**config.mk**
```make
export PLATFORM = asap7
export DESIGN_NAME = stripe_sensor_emulator
export DESIGN_NICKNAME = d
export VERILOG_FILES = /design/src/rtl/stripe_sensor_emulator.sv
export SDC_FILE = /design/constraint.sdc
export NUM_CORES = 1
export LEC_CHECK = 0
export BUFFER_PORTS_ARGS = -buffer_cell BUFx2_ASAP7_75t_R
export CAP_MARGIN = 20
export CORE_MARGIN = 1.2
export CORE_UTILIZATION = 51
export CORNER = TC
export DETAILED_ROUTE_END_ITERATION = 6
export PLACE_DENSITY = 0.7
export SYNTH_ARGS = -nofsm -noshare
export SYNTH_HDL_FRONTEND = slang
export SYNTH_SLANG_ARGS = --single-unit
```
**constraint.sdc**
```tcl
# times in ps, capacitances in fF
create_clock -name clk_200khz -period 1070 [get_ports clk_200khz]
set_input_delay 53.5 -clock clk_200khz [delete_from_list [all_inputs] [get_ports clk_200khz]]
set_output_delay 53.5 -clock clk_200khz [all_outputs]
set_load 5 [all_outputs]
```
**src/rtl/stripe_sensor_emulator.sv**
```systemverilog
// Optical stripe sensor emulator: tracks pod position one stripe pitch per cycle and
// produces the registered stripe pulse, edge, index and overrun flag. Optional STRIPE_STRETCH_EN.
module stripe_sensor_emulator #(
  parameter int unsigned STRIPE_PITCH_MM  = 30480,
  parameter int unsigned STRIPE_WIDTH_MM  = 102,
  parameter int unsigned MIN_PULSE_CYCLES = 20
) (
  input  logic        clk_200khz,
  input  logic        rst_n,
  input  logic [31:0] position,
  output logic        stripe_out,
  output logic        stripe_edge,
  output logic [15:0] stripe_count,
  output logic        locked,
  output logic        overrun
);

  typedef enum logic [0:0] {StCatchup, StTrack} state_e;

  localparam logic [31:0] Pitch32 = 32'(STRIPE_PITCH_MM);
  localparam logic [32:0] Pitch33 = {1'b0, Pitch32};
  localparam logic [32:0] Pitch2  = {Pitch32, 1'b0};
  localparam logic [32:0] Width33 = 33'(STRIPE_WIDTH_MM);
  // Lowest base at which the 16-bit index is pinned at its saturated value.
  localparam logic [47:0] SatBase = 48'(STRIPE_PITCH_MM) * 48'hFFFF;

  state_e      state_q, state_d;
  logic [31:0] base_q, base_d;
  logic [15:0] k_q, k_d;
  logic        stripe_q, stripe_d;
  logic        edge_q, edge_d;
  logic        overrun_q, overrun_d;

  logic [32:0] pos33, base33;
  logic [32:0] fwd_lim, fwd2_lim, back_lim, stripe_lim;
  logic        has_prev, ge_fwd, ge_fwd2, lt_back, lt_base;
  logic        step_fwd, step_back, raw;

  // 33-bit sums so a base near 2^32 never wraps below the position.
  assign pos33      = {1'b0, position};
  assign base33     = {1'b0, base_q};
  assign fwd_lim    = base33 + Pitch33;
  assign fwd2_lim   = base33 + Pitch2;
  assign back_lim   = base33 - Pitch33;
  assign stripe_lim = base33 + Width33;

  assign has_prev = (base33 >= Pitch33);
  assign ge_fwd   = (pos33 >= fwd_lim);
  assign ge_fwd2  = (pos33 >= fwd2_lim);
  assign lt_back  = has_prev && (pos33 < back_lim);
  assign lt_base  = has_prev && (pos33 < base33);

  always_comb begin
    state_d   = state_q;
    overrun_d = overrun_q;
    step_fwd  = 1'b0;
    step_back = 1'b0;
    raw       = 1'b0;
    unique case (state_q)
      StCatchup: begin
        if (ge_fwd) begin
          step_fwd = 1'b1;
        end else begin
          state_d = StTrack;
        end
      end
      StTrack: begin
        raw = (pos33 >= base33) && (pos33 < stripe_lim);
        if (ge_fwd2) begin
          overrun_d = 1'b1;
          step_fwd  = 1'b1;
        end else if (ge_fwd) begin
          step_fwd = 1'b1;
        end else if (lt_back) begin
          overrun_d = 1'b1;
          step_back = 1'b1;
        end else if (lt_base) begin
          step_back = 1'b1;
        end
      end
      default: state_d = StCatchup;
    endcase
  end

  always_comb begin
    base_d = base_q;
    k_d    = k_q;
    if (step_fwd) begin
      base_d = base_q + Pitch32;
      k_d    = (k_q == 16'hFFFF) ? k_q : k_q + 16'd1;
    end else if (step_back) begin
      base_d = base_q - Pitch32;
      // Index stays pinned until base drops back under the saturation point.
      k_d    = ({16'b0, base_d} >= SatBase) ? 16'hFFFF : k_q - 16'd1;
    end
  end

`ifdef STRIPE_STRETCH_EN
  localparam int unsigned CntW = (MIN_PULSE_CYCLES > 1) ? $clog2(MIN_PULSE_CYCLES) : 1;
  localparam logic [CntW-1:0] CntLoad =
    CntW'((MIN_PULSE_CYCLES > 0) ? MIN_PULSE_CYCLES - 1 : 0);

  logic [CntW-1:0] stretch_q, stretch_d;

  always_comb begin
    stretch_d = stretch_q;
    stripe_d  = raw;
    if (stripe_q && (stretch_q != '0)) begin
      stripe_d  = 1'b1;
      stretch_d = stretch_q - 1'b1;
    end else if (!stripe_q && raw) begin
      stretch_d = CntLoad;
    end
  end

  always_ff @(posedge clk_200khz or negedge rst_n) begin
    if (!rst_n) begin
      stretch_q <= '0;
    end else begin
      stretch_q <= stretch_d;
    end
  end
`else
  assign stripe_d = raw;
`endif

  assign edge_d = stripe_d & ~stripe_q;

  always_ff @(posedge clk_200khz or negedge rst_n) begin
    if (!rst_n) begin
      state_q   <= StCatchup;
      base_q    <= '0;
      k_q       <= '0;
      stripe_q  <= 1'b0;
      edge_q    <= 1'b0;
      overrun_q <= 1'b0;
    end else begin
      state_q   <= state_d;
      base_q    <= base_d;
      k_q       <= k_d;
      stripe_q  <= stripe_d;
      edge_q    <= edge_d;
      overrun_q <= overrun_d;
    end
  end

  assign stripe_out   = stripe_q;
  assign stripe_edge  = edge_q;
  assign stripe_count = k_q;
  assign locked       = (state_q == StTrack);
  assign overrun      = overrun_q;

endmodule

```
==> results of run 1 <==
worst min-delay path, stage by stage:
cell and delay [ps]:
BUFx2 26, AOI21x1 16, AND4x1 17
per-stage QoR:
step,instances,setup WS [ps],instance area [um2]
2_1_floorplan,1231,494.5,135.8
3_3_place_gp,1297,253.0,135.0
3_5_place_dp,1297,256.7,135.0
4_1_cts,1304,255.6,135.8
5_1_grt,1304,213.7,135.8
6_report,1304,244.0,135.8
cells in the mapped netlist (2+ instances only):
library cell    n  area share (%)
NOR3x1          4            0.48
AND4x1         34             2.6
AO32x1         21             1.8
BUFx6f          5            0.55
BUFx3           5            0.33
OA211x2        47             4.1
BUFx4f          2            0.17
OAI22x1         9            0.98
AOI221x1        2            0.31
OR5x1           6            0.52
BUFx2          95             5.2
OAI21x1        27             2.4
AND2x2         57             3.7
AOI211x1        7            0.92
XOR2x2         30             3.6
AND3x1         46             3.0
AO221x1        35             3.8
AO211x2         4            0.70
AOI22x1         3            0.33
INVx1         101             3.3
AO21x1        113             7.4
OA22x2          9            0.98
XNOR2x1         2            0.26
AND5x1          8            0.70
XNOR2x2        67             8.0
OA21x2         68             5.2
AOI21x1        25             2.2
NOR2x1         46             3.0
NAND3x1         3            0.36
NAND2x1        40             2.6
OA222x2         4            0.52
OR2x2          49             3.2
MAJx2          33             3.2
OR4x1          26             2.0
AO22x1         23             2.3
DFFASRHQNx1    48              14
OR3x1          72             4.7
power breakdown:
group / total (mW) / internal (mW) / switching (mW)
Clock: 0.0318 / 0.0123 / 0.0195
Sequential: 0.172 / 0.0858 / 0.0865
Combinational: 0.589 / 0.317 / 0.271
Total: 0.793 / 0.415 / 0.378
kinds of logic (layout without fill, tap and decap cells):
family / count (synthesis) / after routing / share of synthesized area (%)
XOR/XNOR: 100 / 100 / 12.02
flip-flops: 48 / 48 / 13.60
other: 1 / 48 / 0.03270
buffers and inverters: 208 / 163 / 9.527
AND/OR/NAND/NOR: 391 / 391 / 26.91
adder cells (fa/ha/maj): 34 / 34 / 3.390
AO/OA/AOI/OAI: 402 / 402 / 34.51
sequential cells by signal (all words and copies together), names as in the netlist:
name and flops:
base_q 28, locked 1, overrun 1, stripe_count 16, stripe_edge 1, stripe_out 1
cell type report:
class | instances | share of cell area (%)
multi-input cells | 927 | 75.70
flip-flops and latches | 48 | 13.40
inverters | 101 | 3.254
repair buffers | 55 | 2.985
well taps | 118 | 2.534
tie cells | 48 | 1.546
clock buffers | 6 | 0.5047
clock inverters | 1 | 0.07517
worst min path at each step:
stage / startpoint / cells after the start / end
4_1_cts: position[31] / 3 / stripe_out$_DFF_PN0_
3_3_place_gp: stripe_count[11]$_DFFE_PN0P_ / 1 / stripe_count[11]$_DFFE_PN0P_
5_1_grt: position[31] / 3 / stripe_out$_DFF_PN0_
2_1_floorplan: rst_n / 0 / base_q[10]$_DFFE_PN0P_
6_report: position[31] / 3 / stripe_out$_DFF_PN0_
3_5_place_dp: stripe_count[14]$_DFFE_PN0P_ / 1 / stripe_count[14]$_DFFE_PN0P_
layer usage:
metal / routed length, um / vias to the layer above
M1: - / 4251
M2: 1166 / 6244
M3: 1517 / 685
M4: 296 / 55
M5: 66 / 0
M6: 0 / 0
M7: 0 / -
==> run metrics, run 1 <==
clock tree buffer depth 2; Die Area roughly 350 um2; Layout Utilization a little over half; Worst slew margin 27.61%; GRT M4 Usage about 1.5%; root buf cell BUFx4; max_cap viols 0; Crit-path slowest cell DFFASRHQNx1; first-pass GRT wire length about 4.8 mm; Die Y roughly 19 um; critical path class flip-flop to flip-flop; sequential fraction of the synthesis area 13.60%; flop-to-flop setup slack around 240 ps; worst r2r dst stripe_count[7]$_DFFE_PN0P_; M3 Use GR a little over a fifth; Diodes inserted 0; Routed WL slightly above 3 mm; element type at the critical path end flip-flop; Tot GR Track Use between 10% and 20%; Cells after Synth between 1k and 1.5k; post-CTS setup buffers 0; crit-path cells OR4x1 -> AOI21x1 -> OA211x2 -> XNOR2x2 -> XOR2x1 -> AND4x1 -> AND5x1 -> OA21x2 -> OA211x2 -> OR2x2 -> AOI21x1 -> OA211x2 -> AOI21x1; Post-synth top flop DFFASRHQNx1; Syn. warnings 1; fmax 1.211 GHz; crit share post-route between 70 and 80%; Max FO, Critical Path 64; Worst Reg-to-Reg Cells 13; Setup TNS 0 ps; area occupied by registers 18.20 um2; filler cell count in the final layout roughly 1.4k; DRC 0; CP Depth 13; static leakage 103.2 nW; Slew Limit Fails 0; Hold WS about 33 ps; CTS Hold Bufs 0; synthesized cell area roughly 130 um2; GR Overflow Total 0; DR iter-0 viols roughly 360; Final Critical Period slightly above 800 ps; commonest non-fill, non-tap cell in the layout AO21x1; async set-or-reset flop fraction in the synthesized netlist 100.0%; most frequent cells in the layout 113 x AO21x1, 101 x INVx1, 72 x OR3x1; PostCTS Resize Cnt 0; largest net degree at the start of global routing 65; Die W 18.59 um; Initial Util 52.00%; vias in the first global route about 9.5k; HPWL after DPL 2.176 mm; CTS tree done; Critical Path Sink stripe_count[7]$_DFFE_PN0P_; share of cells above drive strength 1 36.68%; Final Total Pwr about 790 uW; Layout area overhead 1.504%; WL per Instance approximately 2.3 um; clock slew at reported path FFs 31 ps; CTS sink cnt 48; Power Density between 5000 and 6000 nW/um2; status finished, final reports clean; total CTS buffers 5; critical path arrival a little under 900 ps; Clock Skews approximately 4.7 ps; worst reg2reg startpoint base_q[5]$_DFFE_PN0P_; M2 usage between 20% and 30%; Startpoint Class flip-flop; Req. time, crit path between 1000 and 1500 ps; Antenna Nets Post-Route 0; Detailed Routing Iterations Pass 1 4; Yosys cell types 45; number of I/O port buffers 52; DR vias/cell 8.616; Final Wtd Congestion roughly 0.58; Worst Path Buf+Inv 0; slew of the pin with the lowest slew margin roughly 230 ps; Peak VDD IR ~2.1 mV; Final setup viols 0; #FFs+latches synth 48; Crit path largest cell delay between 100 and 150 ps; Vias 11.24k; core footprint ~260 um2; GR peak layer M2; clock latency on the worst-skew pair roughly 60 ps; Final Hold Fails 0; num ports 54; FP Rows 59; Syn Area/Cell between 0.1 and 0.15 um2; critical path's top delay family compound AO/OA/AOI/OAI gates; min-delay worst type primary input to flip-flop; RSZ-0062 raised after global routing false; final net count 1,221; area of the multi-input gates between 100 and 150 um2; H-tree depth 2; Worst setup startpoint base_q[5]$_DFFE_PN0P_
Power figures use the tool's default switching activity.
==> run 2, diff against run 1 <==
--- a/config.mk
+++ b/config.mk
@@ -5,13 +5,14 @@
 export SDC_FILE = /design/constraint.sdc
 export NUM_CORES = 1
 export LEC_CHECK = 0
+export ABC_AREA = 1
 export BUFFER_PORTS_ARGS = -buffer_cell BUFx2_ASAP7_75t_R
 export CAP_MARGIN = 20
 export CORE_MARGIN = 1.2
 export CORE_UTILIZATION = 51
 export CORNER = TC
 export DETAILED_ROUTE_END_ITERATION = 6
-export PLACE_DENSITY = 0.7
+export PLACE_DENSITY = 0.73
 export SYNTH_ARGS = -nofsm -noshare
 export SYNTH_HDL_FRONTEND = slang
 export SYNTH_SLANG_ARGS = --single-unit
==> constraint.sdc (replaced) <==
# times in ps, capacitances in fF
create_clock -name clk_200khz -period 690 [get_ports clk_200khz]
set_input_delay 34.5 -clock clk_200khz [delete_from_list [all_inputs] [get_ports clk_200khz]]
set_output_delay 34.5 -clock clk_200khz [all_outputs]
set_load 5 [all_outputs]
==> run 2 against run 1 <==
Sequential cell count unchanged. Power grew 140%. Clock power increased by 56%. Sequential share of layout area shrank 2.2 points. Fmax increased by 34%. Global-route usage grew 0.35 points. Die area grew 14%. Critical path depth increased by 4. Area after synthesis grew 16%.
==> run metrics, run 2 <==
Post-synth top flop DFFASRHQNx1; worst reg2reg startpoint base_q[4]$_DFFE_PN0P_; worst r2r dst base_q[31]$_DFFE_PN0P_; Layout area overhead 5.222%; Antenna Nets Post-Route 0; PostCTS Resize Cnt 0; Syn Area/Cell about 0.11 um2; WL per Instance roughly 2.1 um; M2 usage between 20% and 30%; synthesized cell area 154.7 um2; Final Hold Fails 0; HPWL after DPL 2.785 mm; Post-synth top cells 261 x NAND2x1, 204 x NOR2x1, 177 x INVx1; Clock Skews about 5.6 ps; M3 Use GR between 20 and 25%; Routed WL 3.416 mm; Crit path largest cell delay a little over 90 ps; Setup TNS 0 ps; Req. time, crit path 732 ps; number of I/O port buffers 52; num ports 54; dominant cells by area after synthesis NAND2x1 15%, DFFASRHQNx1 12%, NOR2x1 12%; CTS tree done; Compound-Gate Fraction of Synth Area around 26%; Final Total Pwr about 1.9 mW; GR peak layer M2; largest net degree at the start of global routing between 40 and 50; async set-or-reset flop fraction in the synthesized netlist 100.0%; Detailed Routing Iterations Pass 1 7; DR iter-0 viols 249; DRC 0; Startpoint Class flip-flop; slew of the pin with the lowest slew margin between 200 and 250 ps; Power Density between 10,000 and 15,000 nW/um2; critical path class flip-flop to flip-flop; FP Rows 63; clock slew at reported path FFs around 34 ps; Final Wtd Congestion roughly 0.6; critical path's top delay family simple AND/OR/NAND/NOR gates; Tot GR Track Use between 10% and 20%; CTS Hold Bufs 0; min-delay worst type primary input to asynchronous set/reset pin; Yosys top cell by area NAND2x1; Worst slew margin between 20% and 30%; final net count about 1.5k; Slew Limit Fails 0; Worst Reg-to-Reg Cells 17; clock latency on the worst-skew pair around 64 ps; Die Area 392.6 um2; sequential fraction of the synthesis area between 10% and 20%; Simple-Gate Fraction of Synth Area slightly above 40%; RSZ-0062 raised after global routing false; first-pass GRT wire length ~5.4 mm; GR Overflow Total 0; H-tree depth 2; root buf cell BUFx4; static leakage between 100 and 150 nW; post-synthesis xor/xnor area fraction a little under an eighth; share of cells above drive strength 1 21.03%; Initial Util a little over half; Top reg by flops base_q; adder-cell share of the synthesized area less than 1%; Peak VDD IR roughly 3.3 mV; element type at the critical path end flip-flop; post-CTS setup buffers 0; #FFs+latches synth 48; Max FO, Critical Path 13; DR vias/cell roughly 7.3; CTS sink cnt 48; Die W 19.82 um; Layout Utilization 55.20%; total CTS buffers 5; clock tree buffer depth 2; largest family of logic cells by synthesized area simple AND/OR/NAND/NOR gates; fmax ~1.6 GHz; Vias ~12k; most frequent cells in the layout 261 x NAND2x1, 204 x NOR2x1, 177 x INVx1; Die Y about 20 um; critical path arrival between 600 and 700 ps; flop-to-flop setup slack roughly 75 ps; status finished, final reports clean; Cells after Synth ~1.4k; crit-path cells NOR2x1 -> NAND2x2 -> AOI21x1 -> BUFx3 -> OAI21x1 -> NOR2x1 -> INVx1 -> AND3x1 -> OAI21x1 -> NOR2x2 -> NAND2x1 -> NOR3x1 -> NOR2x1 -> BUFx6f -> NAND2x1 -> NAND2x1 -> OAI21x1; GRT M4 Usage ~1.3%; crit share post-route 89.10%; commonest non-fill, non-tap cell in the layout NAND2x1; max_cap viols 0; Diodes inserted 0; Final setup viols 0; CP Depth 17; Final Critical Period 614.8 ps; Crit-path slowest cell DFFASRHQNx1; Syn. warnings 1; vias in the first global route between 10k and 15k; core footprint a little under 300 um2; cell with the most instances after synthesis NAND2x1; Yosys cell types 39; Synth top area share about 15%; max reg flops 28; Worst Path Buf+Inv 3
==> run 2: changes by cell type after synthesis, moves of 40 or more <==
| cell | change |
|---|---|
| OR3x1 | -66 |
| NOR2x1 | +158 |
| XNOR2x2 | -64 |
| OAI21x1 | +121 |
| OA21x2 | -51 |
| INVx1 | +76 |
| AOI21x1 | +89 |
| NAND2x1 | +221 |
| OR2x2 | -40 |
| NAND3x1 | +53 |
| OA211x2 | -44 |
| BUFx2 | -40 |
| AO21x1 | -86 |
| XOR2x2 | +79 |
==> run 2: layout make-up <==
type / instances / area (um2)
Sequential cell: 48 / 18.20
Inverter: 180 / 7.946
Fill cell: 1726 / 132.1
Clock inverter: 3 / 0.2770
Tie cell: 48 / 2.100
Timing Repair Buffer: 84 / 6.765
Clock buffer: 5 / 0.5103
Multi-Input combinational cell: 1130 / 123.3
Tap cell: 126 / 3.674
==> run 2: worst max-delay path by stage <==
stage	start	end	slack, ps
2_1_floorplan	base_q[5]$_DFFE_PN0P_	stripe_count[11]$_DFFE_PN0P_	155
3_3_place_gp	base_q[4]$_DFFE_PN0P_	stripe_count[4]$_DFFE_PN0P_	91
3_5_place_dp	base_q[4]$_DFFE_PN0P_	base_q[19]$_DFFE_PN0P_	82
4_1_cts	base_q[4]$_DFFE_PN0P_	base_q[19]$_DFFE_PN0P_	81
5_1_grt	base_q[4]$_DFFE_PN0P_	base_q[19]$_DFFE_PN0P_	54
6_report	base_q[4]$_DFFE_PN0P_	base_q[31]$_DFFE_PN0P_	75
==> run 2: cell families after synthesis <==
kind of cell,after synthesis
simple gates,663
compound gates,343
buf+inv,247
xor+xnor,113
flops,48
fa+ha+maj,11
other cells,1
==> run 2: per-stage QoR <==
step                hold slack (ps)  cell area (um2)  cells  worst slack, ps
global route                  19.86            162.8   1624            53.75
detailed placement            56.07            162.0   1616            81.69
global placement              55.95            162.0   1616            91.00
finish                        14.60            162.8   1624            75.19
CTS                           20.05            162.8   1624            81.01
floorplan                     13.34            156.7   1473            154.7
==> run 2: metal layers <==
| metal | routed length, um | part of all wire [%] |
|---|---|---|
| M5 | 47 | 1.4 |
| M2 | 1275 | 37 |
| M6 | 0 | 0 |
| M3 | 1780 | 52 |
| M7 | 0 | 0 |
| M4 | 312 | 9.1 |
==> run 2: report_power, final <==
group	total (mW)	switching [mW]	leakage, nW	internal [mW]
registers	0.204	0.0520	8.80	0.152
clock network	0.0497	0.0340	0.929	0.0157
logic	1.62	0.999	98.2	0.621
total	1.87	1.08	108	0.789
==> run 3, diff against run 2 <==
--- a/config.mk
+++ b/config.mk
@@ -9,10 +9,10 @@
 export BUFFER_PORTS_ARGS = -buffer_cell BUFx2_ASAP7_75t_R
 export CAP_MARGIN = 20
 export CORE_MARGIN = 1.2
-export CORE_UTILIZATION = 51
+export CORE_UTILIZATION = 33
 export CORNER = TC
 export DETAILED_ROUTE_END_ITERATION = 6
-export PLACE_DENSITY = 0.73
+export SLEW_MARGIN = 40
 export SYNTH_ARGS = -nofsm -noshare
 export SYNTH_HDL_FRONTEND = slang
 export SYNTH_SLANG_ARGS = --single-unit
==> run 3 against run 2 <==
Worst setup slack got worse by 6.8 ps. Clock skew decreased by 1.5 ps. Final cell count increased by 2.6%. Clock-buffer cell count increased by 2. Power increased by 1.7%. Sequential share of layout area decreased by 0.19 points. Clock power increased by 43%. Fmax decreased by 1.1%. Combinational power about the same. Largest power group unchanged.
==> run metrics, run 3 (synthesis gave the netlist of run 2 again) <==
WL M4 about 250 um; filler cell count in the final layout approximately 2.3k; DR iter-0 viols 184; wire length on M3 around 1.8 mm; max_cap viols 0; Die Y 24.05 um; Tot GR Track Use approximately 7.6%; Power Density 11,510 nW/um2; Layout area overhead 7.013%; Die W about 24 um; DRT M2 WL between 1.5 and 2 mm; num ports 54; vias in the first global route around 11k; Clock Skews just over 4 ps; post-CTS setup buffers 0; Detailed Routing Iterations Pass 1 4; WL per Instance around 2.2 um; min-delay worst type primary input to asynchronous set/reset pin; Req. time, crit path around 720 ps; share of cells above drive strength 1 a little over a fifth; area of the multi-input gates 123.3 um2; static leakage around 110 nW; commonest non-fill, non-tap cell in the layout NAND2x1; core footprint ~460 um2; fin cells between 1.5k and 2k; Peak VDD IR 4.250 mV; CTS Hold Bufs 0; clock slew at reported path FFs about 19 ps; Startpoint Class flip-flop; HPWL after DPL 2.997 mm; number of I/O port buffers 52; Diodes inserted 0; H-tree depth 2; final net count 1,543; first-pass GRT wire length approximately 5.7 mm; crit share post-route approximately nine tenths; FP Rows 79; max reg flops 28; element type at the critical path end flip-flop; Antenna Nets Post-Route 0; Worst slew margin a little under three fifths; largest net degree at the start of global routing 49; fmax between 1.5 and 2 GHz; Final setup viols 0; Final Hold Fails 0; clock latency on the worst-skew pair about 54 ps; status finished, final reports clean; Final Critical Period ~620 ps; critical path arrival between 600 and 700 ps; most frequent cells in the layout 261 x NAND2x1, 204 x NOR2x1, 177 x INVx1; GR Overflow Total 0; DRC 0; Slew Limit Fails 0; CTS tree done; RSZ-0062 raised after global routing false; placed cell count 1,654; Max FO, Critical Path 21; clock tree buffer depth 2; area occupied by registers between 15 and 20 um2; Top reg by flops base_q; Initial Util between 30% and 40%; Routed WL roughly 3.7 mm; DR vias/cell approximately 7; PostCTS Resize Cnt 0; Die Area ~580 um2; Final Wtd Congestion slightly below 0.6; total CTS buffers 5; Vias between 10k and 15k; critical path class flip-flop to flip-flop; CTS sink cnt 48; slew of the pin with the lowest slew margin 139.0 ps; Setup TNS 0 ps; root buf cell BUFx8
## run 3: cell count changes in the layout (fill, tap and decap cells not counted)
cell / before / now
INVx4: 2 / 1
BUFx3: 29 / 36
BUFx12: 0 / 1
INVx3: 1 / 0
BUFx8: 0 / 6
BUFx10: 0 / 1
BUFx12f: 0 / 1
BUFx4: 5 / 0
BUFx2: 52 / 54
## run 3: layer usage
metal  track usage (%)  up-vias  part of all wire (%)
M6                   0        0                     0
M4               1.472       39                   6.9
M3               15.72      455                    50
M1                   -     4666                     -
M5              0.9420        0                   1.6
M2               18.52     6554                    41
M7                   0        -                     0
## run 3: metrics by stage
step	total power [mW]	util, %	area [um2]	hold WS [ps]	worst slack [ps]
floorplan	1.648	-	156.7	13.34	154.7
global placement	1.824	35.47	163.4	56.17	76.19
detailed placement	1.837	35.47	163.4	56.85	72.50
CTS	1.911	35.77	164.8	3.909	76.52
global route	1.992	35.93	165.5	4.919	43.95
finish	1.905	35.93	165.5	7.143	68.43
## run 3: worst paths after layout
check,startpoint,to,slack [ps],cells after the start
max,base_q[4]$_DFFE_PN0P_,stripe_count[13]$_DFFE_PN0P_,68,18
min,rst_n,stripe_count[4]$_DFFE_PN0P_,7,3
max reg2reg,base_q[4]$_DFFE_PN0P_,stripe_count[13]$_DFFE_PN0P_,68,18
min reg2reg,overrun$_DFFE_PN0P_,overrun$_DFFE_PN0P_,57,1
max in group asynchronous,rst_n,base_q[18]$_DFFE_PN0P_,597,5
min in group clk_200khz,overrun$_DFFE_PN0P_,overrun$_DFFE_PN0P_,57,1
## run 3: report_power, final
| group | total, mW | leakage, nW | internal (mW) | switching (mW) |
|---|---|---|---|---|
| combinational | 1.63 | 99.9 | 0.627 | 0.999 |
| sequential | 0.207 | 8.80 | 0.152 | 0.0552 |
| clock | 0.0713 | 1.89 | 0.0368 | 0.0345 |
| total | 1.90 | 111 | 0.816 | 1.09 |
## run 3: final cells by class
cell class	instances	share of cell area [%]
Inverter	180	4.800
Tap cell	158	2.783
Clock inverter	1	0.07047
Tie cell	48	1.268
Multi-Input combinational cell	1130	74.48
Sequential cell	48	10.99
Timing Repair Buffer	95	4.845
Clock buffer	7	0.7575
## run 3: worst max-delay path, stage by stage (launching register included)
cell and delay [ps]:
DFFASRHQNx1 90, NOR2x1 45, NAND2x2 31, AOI21x1 19, BUFx3 35, OAI21x1 42, NOR2x1 23, INVx1 31
AOI21x1 20, OAI21x1 25, NOR2x2 22, NAND2x1 24, NOR2x1 16, OAI21x1 25, NAND2x1 32, BUFx3 55
NAND2x1 28, NAND2x1 13, OAI21x1 13
